==> config.mk <==
export PLATFORM = asap7
export DESIGN_NAME = jk_cmd_seq
export DESIGN_NICKNAME = d
export VERILOG_FILES = /design/src/rtl/jk_pkg.sv /design/src/rtl/jk_cmd_fifo.sv /design/src/rtl/jk_cmd_seq.sv
export SDC_FILE = /design/constraint.sdc
export NUM_CORES = 1
export LEC_CHECK = 0
export BUFFER_PORTS_ARGS = -buffer_cell BUFx2_ASAP7_75t_R
export CORE_MARGIN = 1
export CORE_UTILIZATION = 59
export CORNER = TC
export DETAILED_ROUTE_END_ITERATION = 8
export PLACE_DENSITY = 0.84
export SETUP_SLACK_MARGIN = 30.0
export SLEW_MARGIN = 20
export SYNTH_ARGS = -nofsm -noshare
export SYNTH_HDL_FRONTEND = slang
export SYNTH_SLANG_ARGS = --single-unit
==> constraint.sdc <==
# times in ps, capacitances in fF
create_clock -name clk -period 350 [get_ports clk]
set_input_delay 52.5 -clock clk [delete_from_list [all_inputs] [get_ports clk]]
set_output_delay 52.5 -clock clk [all_outputs]
set_load 2 [all_outputs]
==> src/rtl/jk_pkg.sv <==
// Shared definitions for the jk_cmd_seq command sequencer: JK operation codes and FSM states.
package jk_pkg;

  localparam logic [1:0] JK_HOLD = 2'b00;
  localparam logic [1:0] JK_CLR  = 2'b01;
  localparam logic [1:0] JK_SET  = 2'b10;
  localparam logic [1:0] JK_TGL  = 2'b11;

  typedef enum logic {
    ST_IDLE  = 1'b0,
    ST_ISSUE = 1'b1
  } jk_state_e;

  // Next value of a JK flip-flop given its current value and the {j,k} pair.
  function automatic logic jk_next(input logic q, input logic [1:0] jk);
    logic r;
    r = q;
    case (jk)
      JK_CLR:  r = 1'b0;
      JK_SET:  r = 1'b1;
      JK_TGL:  r = ~q;
      default: r = q;
    endcase
    return r;
  endfunction

endpackage

==> src/rtl/jk_cmd_fifo.sv <==
// Synchronous command FIFO with separate occupancy counter so full and empty are distinct.
module jk_cmd_fifo #(
  parameter int DEPTH = 4,
  parameter int WIDTH = 2
) (
  input  logic                     clk,
  input  logic                     reset,
  input  logic                     push,
  input  logic [WIDTH-1:0]         wr_data,
  input  logic                     pop,
  output logic [WIDTH-1:0]         rd_data,
  output logic                     full,
  output logic                     empty,
  output logic [$clog2(DEPTH):0]   level
);

  localparam int AW = $clog2(DEPTH);
  localparam int LW = AW + 1;

  logic [WIDTH-1:0] mem_q [DEPTH];
  logic [AW-1:0]    wr_ptr_q, wr_ptr_d;
  logic [AW-1:0]    rd_ptr_q, rd_ptr_d;
  logic [LW-1:0]    level_q, level_d;
  logic             do_push, do_pop;

  assign full    = (level_q == LW'(DEPTH));
  assign empty   = (level_q == '0);
  assign level   = level_q;
  // Head entry is read straight from the array so a pop can load it on the same edge.
  assign rd_data = mem_q[rd_ptr_q];

  assign do_push = push & ~full;
  assign do_pop  = pop & ~empty;

  always_comb begin
    wr_ptr_d = wr_ptr_q + AW'(do_push);
    rd_ptr_d = rd_ptr_q + AW'(do_pop);
    level_d  = level_q + LW'(do_push) - LW'(do_pop);
  end

  always_ff @(posedge clk or posedge reset) begin
    if (reset) begin
      wr_ptr_q <= '0;
      rd_ptr_q <= '0;
      level_q  <= '0;
    end else begin
      wr_ptr_q <= wr_ptr_d;
      rd_ptr_q <= rd_ptr_d;
      level_q  <= level_d;
    end
  end

  always_ff @(posedge clk) begin
    if (do_push) mem_q[wr_ptr_q] <= wr_data;
  end

endmodule

==> src/rtl/jk_cmd_seq.sv <==
// JK command sequencer: buffers {op,rpt} commands and drives registered j/k one op per clock.
// Define JK_CMD_SEQ_RPT_EN to honour cmd_rpt; otherwise every command issues exactly one cycle.
module jk_cmd_seq
  import jk_pkg::*;
#(
  parameter int DEPTH = 4,
  parameter int CNT_W = 4
) (
  input  logic                   clk,
  input  logic                   reset,
  input  logic                   cmd_valid,
  output logic                   cmd_ready,
  input  logic [1:0]             cmd_op,
  input  logic [CNT_W-1:0]       cmd_rpt,
  output logic                   j,
  output logic                   k,
  output logic                   busy,
  output logic                   q_model,
  output logic [$clog2(DEPTH):0] fifo_level
);

`ifdef JK_CMD_SEQ_RPT_EN
  localparam int ENT_W = 2 + CNT_W;
`else
  localparam int ENT_W = 2;
`endif

  logic [ENT_W-1:0] wr_data, rd_data;
  logic             fifo_full, fifo_empty, pop;
  logic [1:0]       rd_op;
  logic             take;

  jk_state_e state_q, state_d;
  logic      j_q, j_d, k_q, k_d, busy_q, busy_d, q_model_q, q_model_d;

`ifdef JK_CMD_SEQ_RPT_EN
  logic [CNT_W-1:0] cnt_q, cnt_d;
  logic [CNT_W-1:0] rd_cnt;
  assign wr_data = {cmd_op, cmd_rpt};
  assign rd_cnt  = rd_data[CNT_W-1:0];
`else
  logic unused_rpt;
  assign unused_rpt = ^cmd_rpt;
  assign wr_data    = cmd_op;
`endif

  assign rd_op = rd_data[ENT_W-1 -: 2];

  jk_cmd_fifo #(
    .DEPTH (DEPTH),
    .WIDTH (ENT_W)
  ) u_fifo (
    .clk     (clk),
    .reset   (reset),
    .push    (cmd_valid),
    .wr_data (wr_data),
    .pop     (pop),
    .rd_data (rd_data),
    .full    (fifo_full),
    .empty   (fifo_empty),
    .level   (fifo_level)
  );

  assign cmd_ready = ~fifo_full;
  assign pop       = take;

  // A new command is taken when idle or when the current one issues its last cycle.
  always_comb begin
    take = 1'b0;
    if (!fifo_empty) begin
      if (state_q == ST_IDLE) begin
        take = 1'b1;
      end else begin
`ifdef JK_CMD_SEQ_RPT_EN
        take = (cnt_q == '0);
`else
        take = 1'b1;
`endif
      end
    end
  end

  always_comb begin
    state_d   = state_q;
    j_d       = j_q;
    k_d       = k_q;
    busy_d    = busy_q;
    q_model_d = jk_next(q_model_q, {j_q, k_q});
`ifdef JK_CMD_SEQ_RPT_EN
    cnt_d     = cnt_q;
`endif
    if (take) begin
      {j_d, k_d} = rd_op;
      busy_d     = 1'b1;
      state_d    = ST_ISSUE;
`ifdef JK_CMD_SEQ_RPT_EN
      cnt_d      = rd_cnt;
    end else if (state_q == ST_ISSUE && cnt_q != '0) begin
      cnt_d      = cnt_q - CNT_W'(1);
`endif
    end else begin
      {j_d, k_d} = JK_HOLD;
      busy_d     = 1'b0;
      state_d    = ST_IDLE;
    end
  end

  always_ff @(posedge clk or posedge reset) begin
    if (reset) begin
      state_q   <= ST_IDLE;
      j_q       <= 1'b0;
      k_q       <= 1'b0;
      busy_q    <= 1'b0;
      q_model_q <= 1'b0;
`ifdef JK_CMD_SEQ_RPT_EN
      cnt_q     <= '0;
`endif
    end else begin
      state_q   <= state_d;
      j_q       <= j_d;
      k_q       <= k_d;
      busy_q    <= busy_d;
      q_model_q <= q_model_d;
`ifdef JK_CMD_SEQ_RPT_EN
      cnt_q     <= cnt_d;
`endif
    end
  end

  assign j       = j_q;
  assign k       = k_q;
  assign busy    = busy_q;
  assign q_model = q_model_q;

endmodule

* Yosys cells after proc, flatten, opt, wreduce, memory -nomap -nowiden *
Memories as Yosys holds them, arrays and structs flattened.
Cells that the tools add are included.

operators by class
  add/subtract/negate cells = 4
  equal/unequal tests = 4
  muxes and demuxes = 6
  bitwise gates (word level) = 5
  reduce and logical (&&, ||, !) cells = 2

operators by type and width
  cell                                                              number
  1-bit two-way mux                                                 5
  2-bit by 1-bit adder with 2-bit output                            2
  2-bit == test (second input constant)                             2
  3-bit by 1-bit adder with 3-bit output                            1
  3-bit == test (second input constant)                             1
  3-bit logical NOT                                                 1
  1-bit NOT                                                         3
  1-bit one-hot mux with 3 select lines                             1
  3-bit nonzero test                                                1
  3-bit by 1-bit subtractor with 3-bit output                       1
  1-bit AND                                                         2
  2-bit by 1-bit == test with 1-bit output (second input constant)  1

storage, ports and cells
  bits in registers = 11
  bits in writable memories = 8
  input bits = 9
  output and inout port bits = 8
  logic and storage cells = 29
  memories kept = 1

memories
  memory        depth  bits a word  read ports  clocked after memory_dff  wr ports  line               source
  u_fifo.mem_q  4      2            1           0                         1         jk_cmd_fifo.sv:20  logic [WIDTH-1:0] mem_q [DEPTH];

* Logic depth before layout (Yosys ltp) *
Gate-level depths: netlist (run 1).

  depth after elaboration = 5
  depth in mapped cells = 5
  depth with buffers taken out = 4

* By module *
A second synthesis (run 1) with hierarchy kept.

unflattened totals
  cell total of the unflattened synthesis = 105
  area total of the unflattened synthesis = 14.347 um2

modules (own cells, without submodules)
  module       times used  cells each  area each (um2)  sequential area each (um2)
  jk_cmd_fifo  1           89          12.014           4.986
  jk_cmd_seq   1           16          2.333            1.516

* Worst setup path before layout (run 1) *
Ideal clock, no wire load.

  path type = flip-flop to flip-flop
  start = register u_fifo.level_q[1] (netlist: u_fifo.level[1])
  end = register u_fifo.wr_ptr_q[0]
  setup time = 28.0 ps
  arrival = 167.5 ps
  required time = 322.0 ps
  slack = 154.5 ps
  stages on the path, launching flop included = 5
  path buffers = 0
  period minus slack after synthesis = 195.5 ps
  cell sequence = DFFASRHQNx1 -> AND2x4 -> NAND2x2 -> AND2x2 -> XNOR2x1

on the way
  word-level cells in the longest chain between the ends = 4

ends and longest elaborated chain
  element                                 line               source
  from (decl)                             jk_cmd_fifo.sv:23  logic [LW-1:0] level_q, level_d;
  from (signal assigned)                  jk_cmd_fifo.sv:49  level_q <= level_d;
  3-bit == test                           jk_cmd_fifo.sv:26  assign full = (level_q == LW'(DEPTH));
  1-bit NOT                               --
  via cmd_ready                           jk_cmd_seq.sv:12   output logic cmd_ready,
  1-bit AND                               jk_cmd_fifo.sv:32  assign do_push = push & ~full;
  2-bit by 1-bit adder with 2-bit output  jk_cmd_fifo.sv:36  wr_ptr_d = wr_ptr_q + AW'(do_push);
  via u_fifo.wr_ptr_d[0]                  jk_cmd_fifo.sv:21  logic [AW-1:0] wr_ptr_q, wr_ptr_d;
  to (signal assigned)                    jk_cmd_fifo.sv:47  wr_ptr_q <= wr_ptr_d;
  to (decl)                               jk_cmd_fifo.sv:21

The timed path passes the listed nets, and every way through them passes these cells.
A chain may end at the register's enable or synchronous reset.

* Worst setup path in the final report (run 1) *
  start = register u_fifo.level_q[2] (netlist: u_fifo.level[2])
  end = output port cmd_ready

on the way
  word-level cells in the longest chain between the ends = 2

ends and longest elaborated chain
  element        line               source
  3-bit == test  jk_cmd_fifo.sv:26
  1-bit NOT      jk_cmd_seq.sv:64   assign cmd_ready = ~fifo_full;
  to (decl)      jk_cmd_seq.sv:12

No other way between the ends.

==> results of run 1 <==
[critical path: stages (launching register included)]
cell	delay, ps
DFFASRHQNx1	102
INVx6	18
NAND2x2	15
BUFx2	22
[flip-flops by register name, indices dropped and copies added, names as in the netlist]
name,flops
u_fifo.mem_q,8
u_fifo.rd_ptr_q,2
j,1
busy,1
k,1
u_fifo.wr_ptr_q,2
u_fifo.level,3
q_model,1
[worst paths after layout]
check                                   startpoint  slack (ps)                  to  cells past startpoint
worst max-delay path               u_fifo.level[2]          93           cmd_ready                      3
worst min-delay path                         reset          19                   j                      2
worst max register to register     u_fifo.level[2]         137  u_fifo.mem_q[1][1]                      3
worst min register to register  u_fifo.mem_q[0][1]          67  u_fifo.mem_q[0][1]                      2
max in group asynchronous                    reset         306  u_fifo.wr_ptr_q[0]                      2
min in group clk                         cmd_op[0]          27  u_fifo.mem_q[3][0]                      2
[area by class of cell]
cell class	instances	area share
tie cells	11	0.0313
well taps	34	0.0645
inverters	15	0.0474
multi-input cells	51	0.349
clock buffers	4	0.0275
flip-flops and latches	19	0.423
repair buffers	12	0.0569
[layer usage]
layer | up-vias | part of all wire | global-route usage
M1 | 312 | - | -
M2 | 407 | 0.36 | 0.109
M3 | 28 | 0.51 | 0.113
M4 | 10 | 0.076 | 0.0185
M5 | 0 | 0.043 | 0.0299
M6 | 0 | 0 | 0
M7 | - | 0 | 0
[where the power goes]
part / total (mW) / internal [mW] / switching [mW]
clock network: 0.0407 / 0.0208 / 0.0199
registers: 0.129 / 0.103 / 0.0267
logic: 0.0955 / 0.0577 / 0.0377
[cell families (layout without fill, tap and decap cells)]
logic type	after synthesis	after routing	share of synthesized area
AO/OA/AOI/OAI	23	23	0.180
AND/OR/NAND/NOR	23	23	0.168
flip-flops	19	19	0.499
buffers and inverters	18	31	0.0851
XOR/XNOR	5	5	0.0638
other	1	11	0.00336
[synth_stat cells]
cell | n | area share
NOR2x1 | 5 | 0.034
DFFHQNx1 | 8 | 0.18
AND2x2 | 4 | 0.027
OA211x2 | 7 | 0.063
XNOR2x2 | 3 | 0.037
INVx6 | 1 | 0.0090
NAND2x1 | 8 | 0.054
XNOR2x1 | 2 | 0.027
AND3x1 | 3 | 0.020
OAI21x1 | 1 | 0.0090
TIEHIx1 | 1 | 0.0034
AND2x4 | 1 | 0.011
AO21x1 | 8 | 0.054
BUFx6f | 2 | 0.022
DFFASRHQNx1 | 11 | 0.32
BUFx3 | 1 | 0.0067
INVx1 | 14 | 0.047
NAND2x2 | 2 | 0.022
OA21x2 | 5 | 0.039
AO21x2 | 2 | 0.016
[stage by stage]
step	worst slack, ps	hold slack [ps]	std cells
after floorplan	155	54.1	99
after global placement	145	67.8	142
after detailed placement	140	68.3	142
after CTS	94.1	19.0	146
after global routing	86.3	19.4	146
final	92.8	19.0	146
==> results by group, run 1 <==
Placed design
  – Detailed placer's ending HPWL: 141 microns
  – GP Congestion: 0.506
  – Post-Place Cell Area: 14.9 sq um
  – Port Buf Inserts: 12

Critical path
  – CP Max Fanout: 8
  – Setup crit end kind: output port
  – Arr. time, crit path: between 200 and 250 ps
  – Critical path startpoint category: flip-flop
  – CP required: 298 ps
  – WS Path Type: flip-flop to output port

Job
  – Max-capacitance violation count: 0

Drt
  – Wire length on M2: 67 microns
  – WL M4: 14 microns
  – Initial DRC Count: 7
  – WL/cell: 1.26 microns
  – DR vias/cell: 5.18
  – DR pass1 iterations: 2
  – Routed WL: around 180 microns
  – Post-DRT Antenna Nets: 0
  – Vias: approximately 760
  – WL M3: roughly 93 microns
  – DRC: 0

Clock tree
  – Post_cts resized: 0
  – Sink Count: 19
  – Inserted Clock Buffers: 3
  – Hold Buf Count CTS: 0
  – Clk Latency, worst-skew pair: 46 ps
  – Worst-path clk slew: 34 ps
  – # H-tree levels: 1
  – Root Buffer: BUFx2
  – CTS tree: built
  – Setup Buffers After CTS: 0
  – Clock Path Buffers: 2

Timing
  – Final Setup Violations: 0
  – Final min period: 257 ps
  – Period utilization: 0.735
  – Fin. Hold Viols: 0
  – RSZ-0062 raised after global routing: no
  – Final setup skew: roughly 4.4 ps
  – Worst Max-Slew Pin Slew: between 90 and 100 ps
  – Pins Over Slew Limit: 0
  – Fmax: between 3000 and 4000 MHz
  – Setup TNS: 0 ps
  – Relative slew slack: 0.691

Finish
  – Commonest non-fill, non-tap cell in the layout: BUFx2
  – Commonest cells after routing, fill and taps aside: BUFx2, INVx1, DFFASRHQNx1, TIEHIx1
  – Register area: 6.50 sq um
  – Total inserted antenna cells: 0
  – Fillers: 123
  – Ratio of cells with drive above 1 in the final layout: 0.366
  – Area occupied by multi-input gates: 5.37 sq um
  – Utilization after layout: 0.721
  – Fin area: 15.4 sq um
  – Area grow syn2layout: 18.0%
  – # nets final: 122

Logic synthesis
  – Post-Synthesis Cells: 89
  – Sequential area share after synthesis: 0.499
  – Yosys warns: 1
  – Register bit count reported by yosys: 19
  – Post-Syn Area per Cell: 0.146 sq um
  – Synth unique cells: 20
  – Netlist Area Pre-Place: 13.0 sq um

Power
  – Final Power: 265 uW
  – Peak VDD IR: 5.89 mV
  – Pwr Density: 17,300 mW/mm^2
  – P_leak: around 11 nW

Global route
  – Vias in the first global route: 724
  – Global-route wire length before repair: 300 microns
  – Grt ovf: 0
  – Tot GR Track Use: 0.0549
  – Largest net degree at the start of global routing: 12

Die
  – Die width: 6.70 microns
  – Die H: roughly 6.7 microns
  – Die area: 44.8 sq um
  – Placement Rows: 17
  – Initial Util: 0.611
  – Io pins: 17
  – Core area: 21.3 sq um

Run status
  – Run status: finished, final reports clean

Worst hold path
  – Min-Delay Path Class: input pin to asynchronous set/reset pin
No activity file was read; power rests on OpenSTA's default activity.
==> run 2, diff against run 1 <==
CORE_UTILIZATION = 55   (was 59)
PLACE_DENSITY = 0.79   (was 0.84)
clock period = 250 ps   (was 350 ps; I/O delays follow)
==> run 2 against run 1 <==
Against the previous run: setup slack worse by 61 ps; clock skew hardly changed; sequential power is 40% higher; sequential share of layout area is 0.67 points lower; clock-buffer cell count stayed put; power is 35% higher; worst hold slack worse by 14 ps.
==> results by group, run 2 (synthesized netlist as in run 1, its figures left out) <==
Placed design
  – Post-Place Cell Area: 14.9 sq um (unchanged)
  – Placed insts: 142 (unchanged)
  – GP Congestion: 0.503 (was 0.506)
  – Pre-CTS WS: 41.9 ps (was 140 ps)
  – Port Buf Inserts: 12 (unchanged)
  – Detailed placer's ending HPWL: 142 microns (was 141 microns)

Finish
  – Fin area: 15.6 sq um (was 15.4 sq um)
  – Commonest non-fill, non-tap cell in the layout: BUFx2 (unchanged)
  – Largest register FFs: 8 (unchanged)
  – Post-layout instance count excluding filler cells: 150 (was 146)
  – Commonest cells after routing, fill and taps aside: BUFx2, INVx1, DFFASRHQNx1, TIEHIx1 (unchanged)
  – Area grow syn2layout: 19.9% (was 18.0%)
  – Fillers: 106 (was 123)
  – Total inserted antenna cells: 0 (unchanged)
  – Utilization after layout: 0.708 (was 0.721)
  – # nets final: 126 (was 122)
  – Register with the most flip-flops: u_fifo.mem_q (unchanged)
  – Ratio of cells with drive above 1 in the final layout: 0.397 (was 0.366)

Timing
  – Fmax: 4590 MHz
  – Pins Over Slew Limit: 0 (unchanged)
  – Setup TNS: 0 ps (unchanged)
  – Final setup skew: 4.40 ps (was 4.44 ps)
  – Final Setup Violations: 0 (unchanged)
  – Fin. Hold Viols: 0 (unchanged)
  – RSZ-0062 raised after global routing: yes (was no)
  – Setup ws final: 32.2 ps (was 92.8 ps)
  – Hold slack: 5.42 ps (was 19.0 ps)
  – Relative slew slack: 0.709 (was 0.691)
  – Worst Max-Slew Pin Slew: 93.0 ps (was 98.8 ps)
  – Period utilization: 0.871
  – Final min period: ~220 ps

Critical path
  – WS Path Type: flip-flop to output port (unchanged)
  – CP max-delay cell: DFFASRHQNx1 (unchanged)
  – R2r endpoint: u_fifo.mem_q[1][1] (unchanged)
  – Critical Path Source: u_fifo.level[0] (was u_fifo.level[2])
  – R2r startpoint: u_fifo.level[2] (unchanged)
  – CP max stage delay: 74 ps (was 102 ps)
  – Crit path cell chain: AND2x4 > NAND2x2 > BUFx2 (was INVx6 > NAND2x2 > BUFx2)
  – Critical path startpoint category: flip-flop (unchanged)
  – Setup crit end kind: output port (unchanged)
  – Arr. time, crit path: 180 ps (was 205 ps)
  – CP Max Fanout: 3 (was 8)
  – Flop2flop setup slack: 33 ps (was 137 ps)
  – Worst r2r path cells: 4 (was 3)
  – CP required: 213 ps (was 298 ps)

Die
  – Die area: 47.1 sq um (was 44.8 sq um)
  – Core area: 22.1 sq um (was 21.3 sq um)
  – Placement Rows: 17 (unchanged)
  – Die width: 6.87 microns (was 6.70 microns)
  – Initial Util: 0.590 (was 0.611)
  – Io pins: 17 (unchanged)
  – Die H: 6.87 microns (was 6.70 microns)

Drt
  – Initial DRC Count: 13 (was 7)
  – Vias: 788 (was 757)
  – DR vias/cell: 5.25 (was 5.18)
  – DR pass1 iterations: 2 (unchanged)
  – Routed WL: 181 microns (was 184 microns)
  – WL/cell: 1.21 microns (was 1.26 microns)
  – Post-DRT Antenna Nets: 0 (unchanged)
  – DRC: 0 (unchanged)

Power
  – Final Power: 358 uW (was 265 uW)
  – Internal cell power: 241 uW (was 181 uW)
  – Sw power: 117 uW (was 84.4 uW)
  – Sw Share: 0.326 (was 0.318)
  – Peak VDD IR: 11.5 mV (was 5.89 mV)
  – Comb power frac: 0.376 (was 0.360)
  – P_leak: 11.1 nW (was 10.6 nW)
  – Clock power share: 0.119 (was 0.153)
  – Sequential power share: 0.504 (was 0.487)
  – Pwr Density: 22,900 mW/mm^2 (was 17,300 mW/mm^2)

Clock tree
  – Clock Path Buffers: 2 (unchanged)
  – Worst-path clk slew: 33 ps (was 34 ps)
  – # H-tree levels: 1 (unchanged)
  – Hold Buf Count CTS: 0 (unchanged)
  – Root Buffer: BUFx2 (unchanged)
  – Clk Latency, worst-skew pair: 45 ps (was 46 ps)
  – CTS tree: built (unchanged)
  – Inserted Clock Buffers: 3 (unchanged)
  – Sink Count: 19 (unchanged)

Global route
  – Vias in the first global route: 784 (was 724)
  – Largest net degree at the start of global routing: 12 (unchanged)
  – Global-route wire length before repair: 308 microns (was 300 microns)
  – Tot GR Track Use: 0.0491 (was 0.0549)
  – Grt ovf: 0 (unchanged)

Job
  – Max-capacitance violation count: 0 (unchanged)

Run status
  – Run status: finished, final reports clean (unchanged)

Worst hold path
  – Min-Delay Path Class: input pin to asynchronous set/reset pin (unchanged)
run 2: changes by cell type in the layout (fill, tap and decap cells not counted), sizes merged:
cell / change
BUF: +4
run 2: worst max-delay path by stage:
stage	to	slack, ps	cells after the start
6_report	cmd_ready	32	3
5_1_grt	cmd_ready	27	3
4_1_cts	cmd_ready	32	3
3_5_place_dp	u_fifo.mem_q[1][1]	42	3
3_3_place_gp	u_fifo.mem_q[1][0]	46	3
2_1_floorplan	u_fifo.wr_ptr_q[0]	55	4
run 2: power by group through the flow:
stage / Sequential (mW) / Clock [mW] / Combinational [mW]
2_1_floorplan: 0.169 / 0 / 0.137
3_3_place_gp: 0.184 / 0 / 0.132
3_5_place_dp: 0.184 / 0 / 0.134
4_1_cts: 0.181 / 0.0433 / 0.135
5_1_grt: 0.183 / 0.0458 / 0.141
6_report: 0.181 / 0.0428 / 0.135
run 2: critical path: cells and delay by family, from the launching register on:
| family | cells | cell delay (ps) |
|---|---|---|
| and+or+nand+nor | 2 | 39 |
| DFF | 1 | 74 |
| buffers and inverters | 1 | 22 |
run 2: timing repair:
item                                   4_1_cts  5_1_grt
cloned                                       0        0
pin swaps                                    1        0
setup buffers                                4        0
endpoints found under the hold margin        0        0
gates resized for setup                      0        2
setup endpoints to repair                    2        2
run 2: per-layer routing:
metal	vias to the layer above	global-route usage	routed length, microns
M1	320	-	-
M2	422	0.104	71
M3	36	0.0982	91
M4	10	0.0189	11
M5	0	0.0193	6
M6	0	0	0
M7	-	0	0
run 2: layout make-up:
type	instances	area (sq um)	share of cell area
flip-flops and latches	19	6.50	0.416
repair buffers	16	1.24	0.0794
clock buffers	4	0.292	0.0187
well taps	34	0.991	0.0635
inverters	15	0.744	0.0476
tie cells	11	0.481	0.0308
multi-input cells	51	5.37	0.344
==> run 3, diff against run 2 <==
CORE_UTILIZATION = 56   (was 55)
PLACE_DENSITY = 0.8   (was 0.79)
SYNTH_HIERARCHICAL = 1   (was default)
SYNTH_MINIMUM_KEEP_SIZE = 0   (was default)
==> run 3 against run 2 <==
Against the previous run: the flow now finishes with violations (setup timing); critical path type is now flip-flop to flip-flop; sequential cell count did not move; non-clock buffer count increased by 21; clock-buffer cell count stayed put; largest cell class is now multi-input gates; setup slack lost 62 ps; maximum frequency is 22% lower; synthesized area is 10% higher; via count up 25%; synthesized cell count up 18%.
==> results by group, run 3 <==
Run status
  – Run status: complete, but fails checks (was finished, final reports clean)
  – Failing checks: setup timing

Clock tree
  – Inserted Clock Buffers: 3 (unchanged)
  – Clock Path Buffers: 2 (unchanged)
  – CTS tree: built (unchanged)
  – Root Buffer: BUFx2 (unchanged)
  – Worst-path clk slew: 32 ps (was 33 ps)
  – Sink Count: 19 (unchanged)
  – # H-tree levels: 1 (unchanged)
  – Clk Latency, worst-skew pair: 46 ps (was 45 ps)

Global route
  – Grt ovf: 0 (unchanged)
  – Largest net degree at the start of global routing: 12 (unchanged)
  – Vias in the first global route: 972 (was 784)
  – Tot GR Track Use: 0.0644 (was 0.0491)
  – Global-route wire length before repair: 402 microns (was 308 microns)

Placed design
  – Detailed placer's ending HPWL: 179 microns (was 142 microns)
  – Port Buf Inserts: 12 (unchanged)
  – GP Congestion: 0.475 (was 0.503)

Die
  – Initial Util: 0.588 (was 0.590)
  – Core area: 24.4 sq um (was 22.1 sq um)
  – Die H: 7.06 microns (was 6.87 microns)
  – Die area: 49.9 sq um (was 47.1 sq um)
  – Placement Rows: 18 (was 17)
  – Die width: 7.06 microns (was 6.87 microns)
  – Io pins: 17 (unchanged)

Finish
  – Fillers: 110 (was 106)
  – Total inserted antenna cells: 0 (unchanged)
  – # nets final: 162 (was 126)
  – Register with the most flip-flops: u_fifo/mem_q (was u_fifo.mem_q)
  – Ratio of cells with drive above 1 in the final layout: 0.536 (was 0.397)
  – Utilization after layout: 0.827 (was 0.708)
  – Largest register FFs: 8 (unchanged)
  – Commonest cells after routing, fill and taps aside: BUFx3, INVx1, BUFx2 (was BUFx2, INVx1, DFFASRHQNx1, TIEHIx1)
  – Commonest non-fill, non-tap cell in the layout: BUFx3 (was BUFx2)
  – Area grow syn2layout: 40.6% (was 19.9%)

Timing
  – Fin. Hold Viols: 0 (unchanged)
  – Period utilization: 1.12 (was 0.871)
  – Relative slew slack: 0.711 (was 0.709)
  – Setup ws final: -30.0 ps (was 32.2 ps)
  – Final setup skew: 5.33 ps (was 4.40 ps)
  – Final min period: 280 ps (was 218 ps)
  – Fmax: 3570 MHz (was 4590 MHz)
  – Pins Over Slew Limit: 0 (unchanged)
  – Worst Max-Slew Pin Slew: 92.5 ps (was 93.0 ps)
  – RSZ-0062 raised after global routing: yes (unchanged)
  – Final Setup Violations: 2 (was 0)

Logic synthesis
  – Netlist Area Pre-Place: 14.3 sq um (was 13.0 sq um)
  – Sequential area share after synthesis: 0.453 (was 0.499)
  – Register bit count reported by yosys: 19 (unchanged)
  – Area leader, netlist: DFFASRHQNx1 (unchanged)
  – Top cells by area, synth: DFFASRHQNx1, DFFHQNx1, INVx1 (was DFFASRHQNx1, DFFHQNx1, OA211x2)
  – Synth top cells by count: INVx1, DFFASRHQNx1, DFFHQNx1, NAND2x1, NOR2x1 (was INVx1, DFFASRHQNx1, AO21x1, DFFHQNx1, NAND2x1)
  – Post-Syn Area per Cell: 0.137 sq um (was 0.146 sq um)
  – Ys flop type: DFFASRHQNx1 (unchanged)
  – Yosys warns: 33 (was 1)
  – Post-Synthesis Cells: 105 (was 89)
  – Synth unique cells: 26 (was 20)
  – Yosys top cell area share: 0.291 (was 0.320)
  – Post-synthesis async set-or-reset flop share: 0.579 (unchanged)
  – Count leader, synth: INVx1 (unchanged)

Drt
  – Post-DRT Antenna Nets: 0 (unchanged)
  – DRC: 0 (unchanged)
  – DR pass1 iterations: 3 (was 2)
  – WL M3: 143 microns (was 91 microns)
  – Wire length on M2: 91 microns (was 71 microns)
  – WL/cell: 1.39 microns (was 1.21 microns)
  – Vias: 982 (was 788)
  – WL M4: 18 microns (was 11 microns)
  – DR vias/cell: 5.25 (about the same)
  – Initial DRC Count: 27 (was 13)
  – Routed WL: 260 microns (was 181 microns)

Critical path
  – CP required: 283 ps (was 213 ps)
  – Arr. time, crit path: 313 ps (was 180 ps)
  – WS Path Type: flip-flop to flip-flop (was flip-flop to output port)
  – Setup crit end kind: flip-flop (was output port)
  – CP Max Fanout: 4 (was 3)
  – Critical path startpoint category: flip-flop (unchanged)

Worst hold path
  – Min-Delay Path Class: input pin to asynchronous set/reset pin (unchanged)

Power
  – Final Power: 702 uW (was 358 uW)
  – Peak VDD IR: 12.7 mV (was 11.5 mV)
  – Pwr Density: 34,800 mW/mm^2 (was 22,900 mW/mm^2)
  – P_leak: 16.6 nW (was 11.1 nW)

Job
  – Max-capacitance violation count: 0 (unchanged)
==> run 3: cell types whose count changed after synthesis, sizes merged, moves of 2 or more <==
cell	before	now
XOR2	0	2
OR3	0	2
OR2	0	2
NOR2	5	7
INV	15	20
AND3	3	5
==> run 3: cell families (layout without fill, tap and decap cells) <==
kind of cell,after synthesis,after routing,share of synthesized area
other,2,11,0.00610
adders and majority gates,1,1,0.0142
buffers and inverters,24,61,0.0955
AOI/OAI and AO/OA,22,22,0.161
and+or+nand+nor,30,30,0.192
DFF,19,19,0.453
xor gates and xnor gates,7,7,0.0783
==> run 3: final cells by class <==
class	count	area [sq um]	share of cell area
clock buffer	4	0.423	0.0210
inverter	20	1.14	0.0564
multi-input combinational	60	6.55	0.324
sequential	19	6.50	0.322
tap	36	1.05	0.0520
tie	11	0.481	0.0238
timing repair buffer	37	4.04	0.200
==> run 3: per-layer routing <==
metal | global-route usage | up-vias | share of wire
M6 | 0 | 0 | 0
M7 | 0 | - | 0
M1 | - | 402 | -
M3 | 0.149 | 46 | 0.55
M2 | 0.120 | 526 | 0.35
M4 | 0.0184 | 8 | 0.069
M5 | 0.0247 | 0 | 0.023
==> run 3: power breakdown <==
| group | internal (mW) | total [mW] | switching, mW |
|---|---|---|---|
| Clock | 0.0291 | 0.0574 | 0.0282 |
| Sequential | 0.169 | 0.213 | 0.0446 |
| Combinational | 0.269 | 0.431 | 0.163 |
==> run 3: stage by stage <==
stage / hold slack [ps] / instances / worst slack, ps / TNS, ps / instance area, sq um
floorplan: 25.0 / 114 / -55.9 / -77.4 / 14.9
detailed placement: 44.9 / 168 / -27.3 / -27.3 / 17.3
global placement: 44.3 / 168 / -23.6 / -23.6 / 17.3
CTS: 6.02 / 179 / -28.4 / -28.4 / 18.6
finish: 6.34 / 187 / -30.0 / -30.8 / 20.2
global route: 5.30 / 187 / -36.5 / -47.8 / 20.2
==> run 3: timing repair <==
item | 4_1_cts | 5_1_grt
pin swaps | 7 | 6
resized for setup | 13 | 20
cloned | 0 | 0
endpoints found under the hold margin | 11 | 0
hold buffers | 1 | 0
endpoints found under the setup margin | 7 | 15
setup buffers | 6 | 8
==> run 3: final timing paths <==
| check | cells past startpoint | slack [ps] | endpoint | from |
|---|---|---|---|---|
| max | 8 | -30 | u_fifo/level[2] | u_fifo/level[0] |
| min | 3 | 6 | busy | reset |
| max reg2reg | 8 | -30 | u_fifo/level[2] | u_fifo/level[0] |
| min reg2reg | 2 | 65 | u_fifo/mem_q[0][1] | u_fifo/mem_q[0][1] |
| max in group asynchronous | 3 | 213 | u_fifo/rd_ptr_q[1] | reset |
| min in group clk | 2 | 12 | u_fifo/mem_q[3][1] | cmd_op[1] |
==> run 3: critical path, cell delays in order, from the launching register on <==
cell and delay, ps:
DFFASRHQNx1 68, AND3x4 38, INVx4 11, INVx3 8, OR2x2 24, OR2x2 26, FAx1 23, XNOR2x2 40
XNOR2x2 28
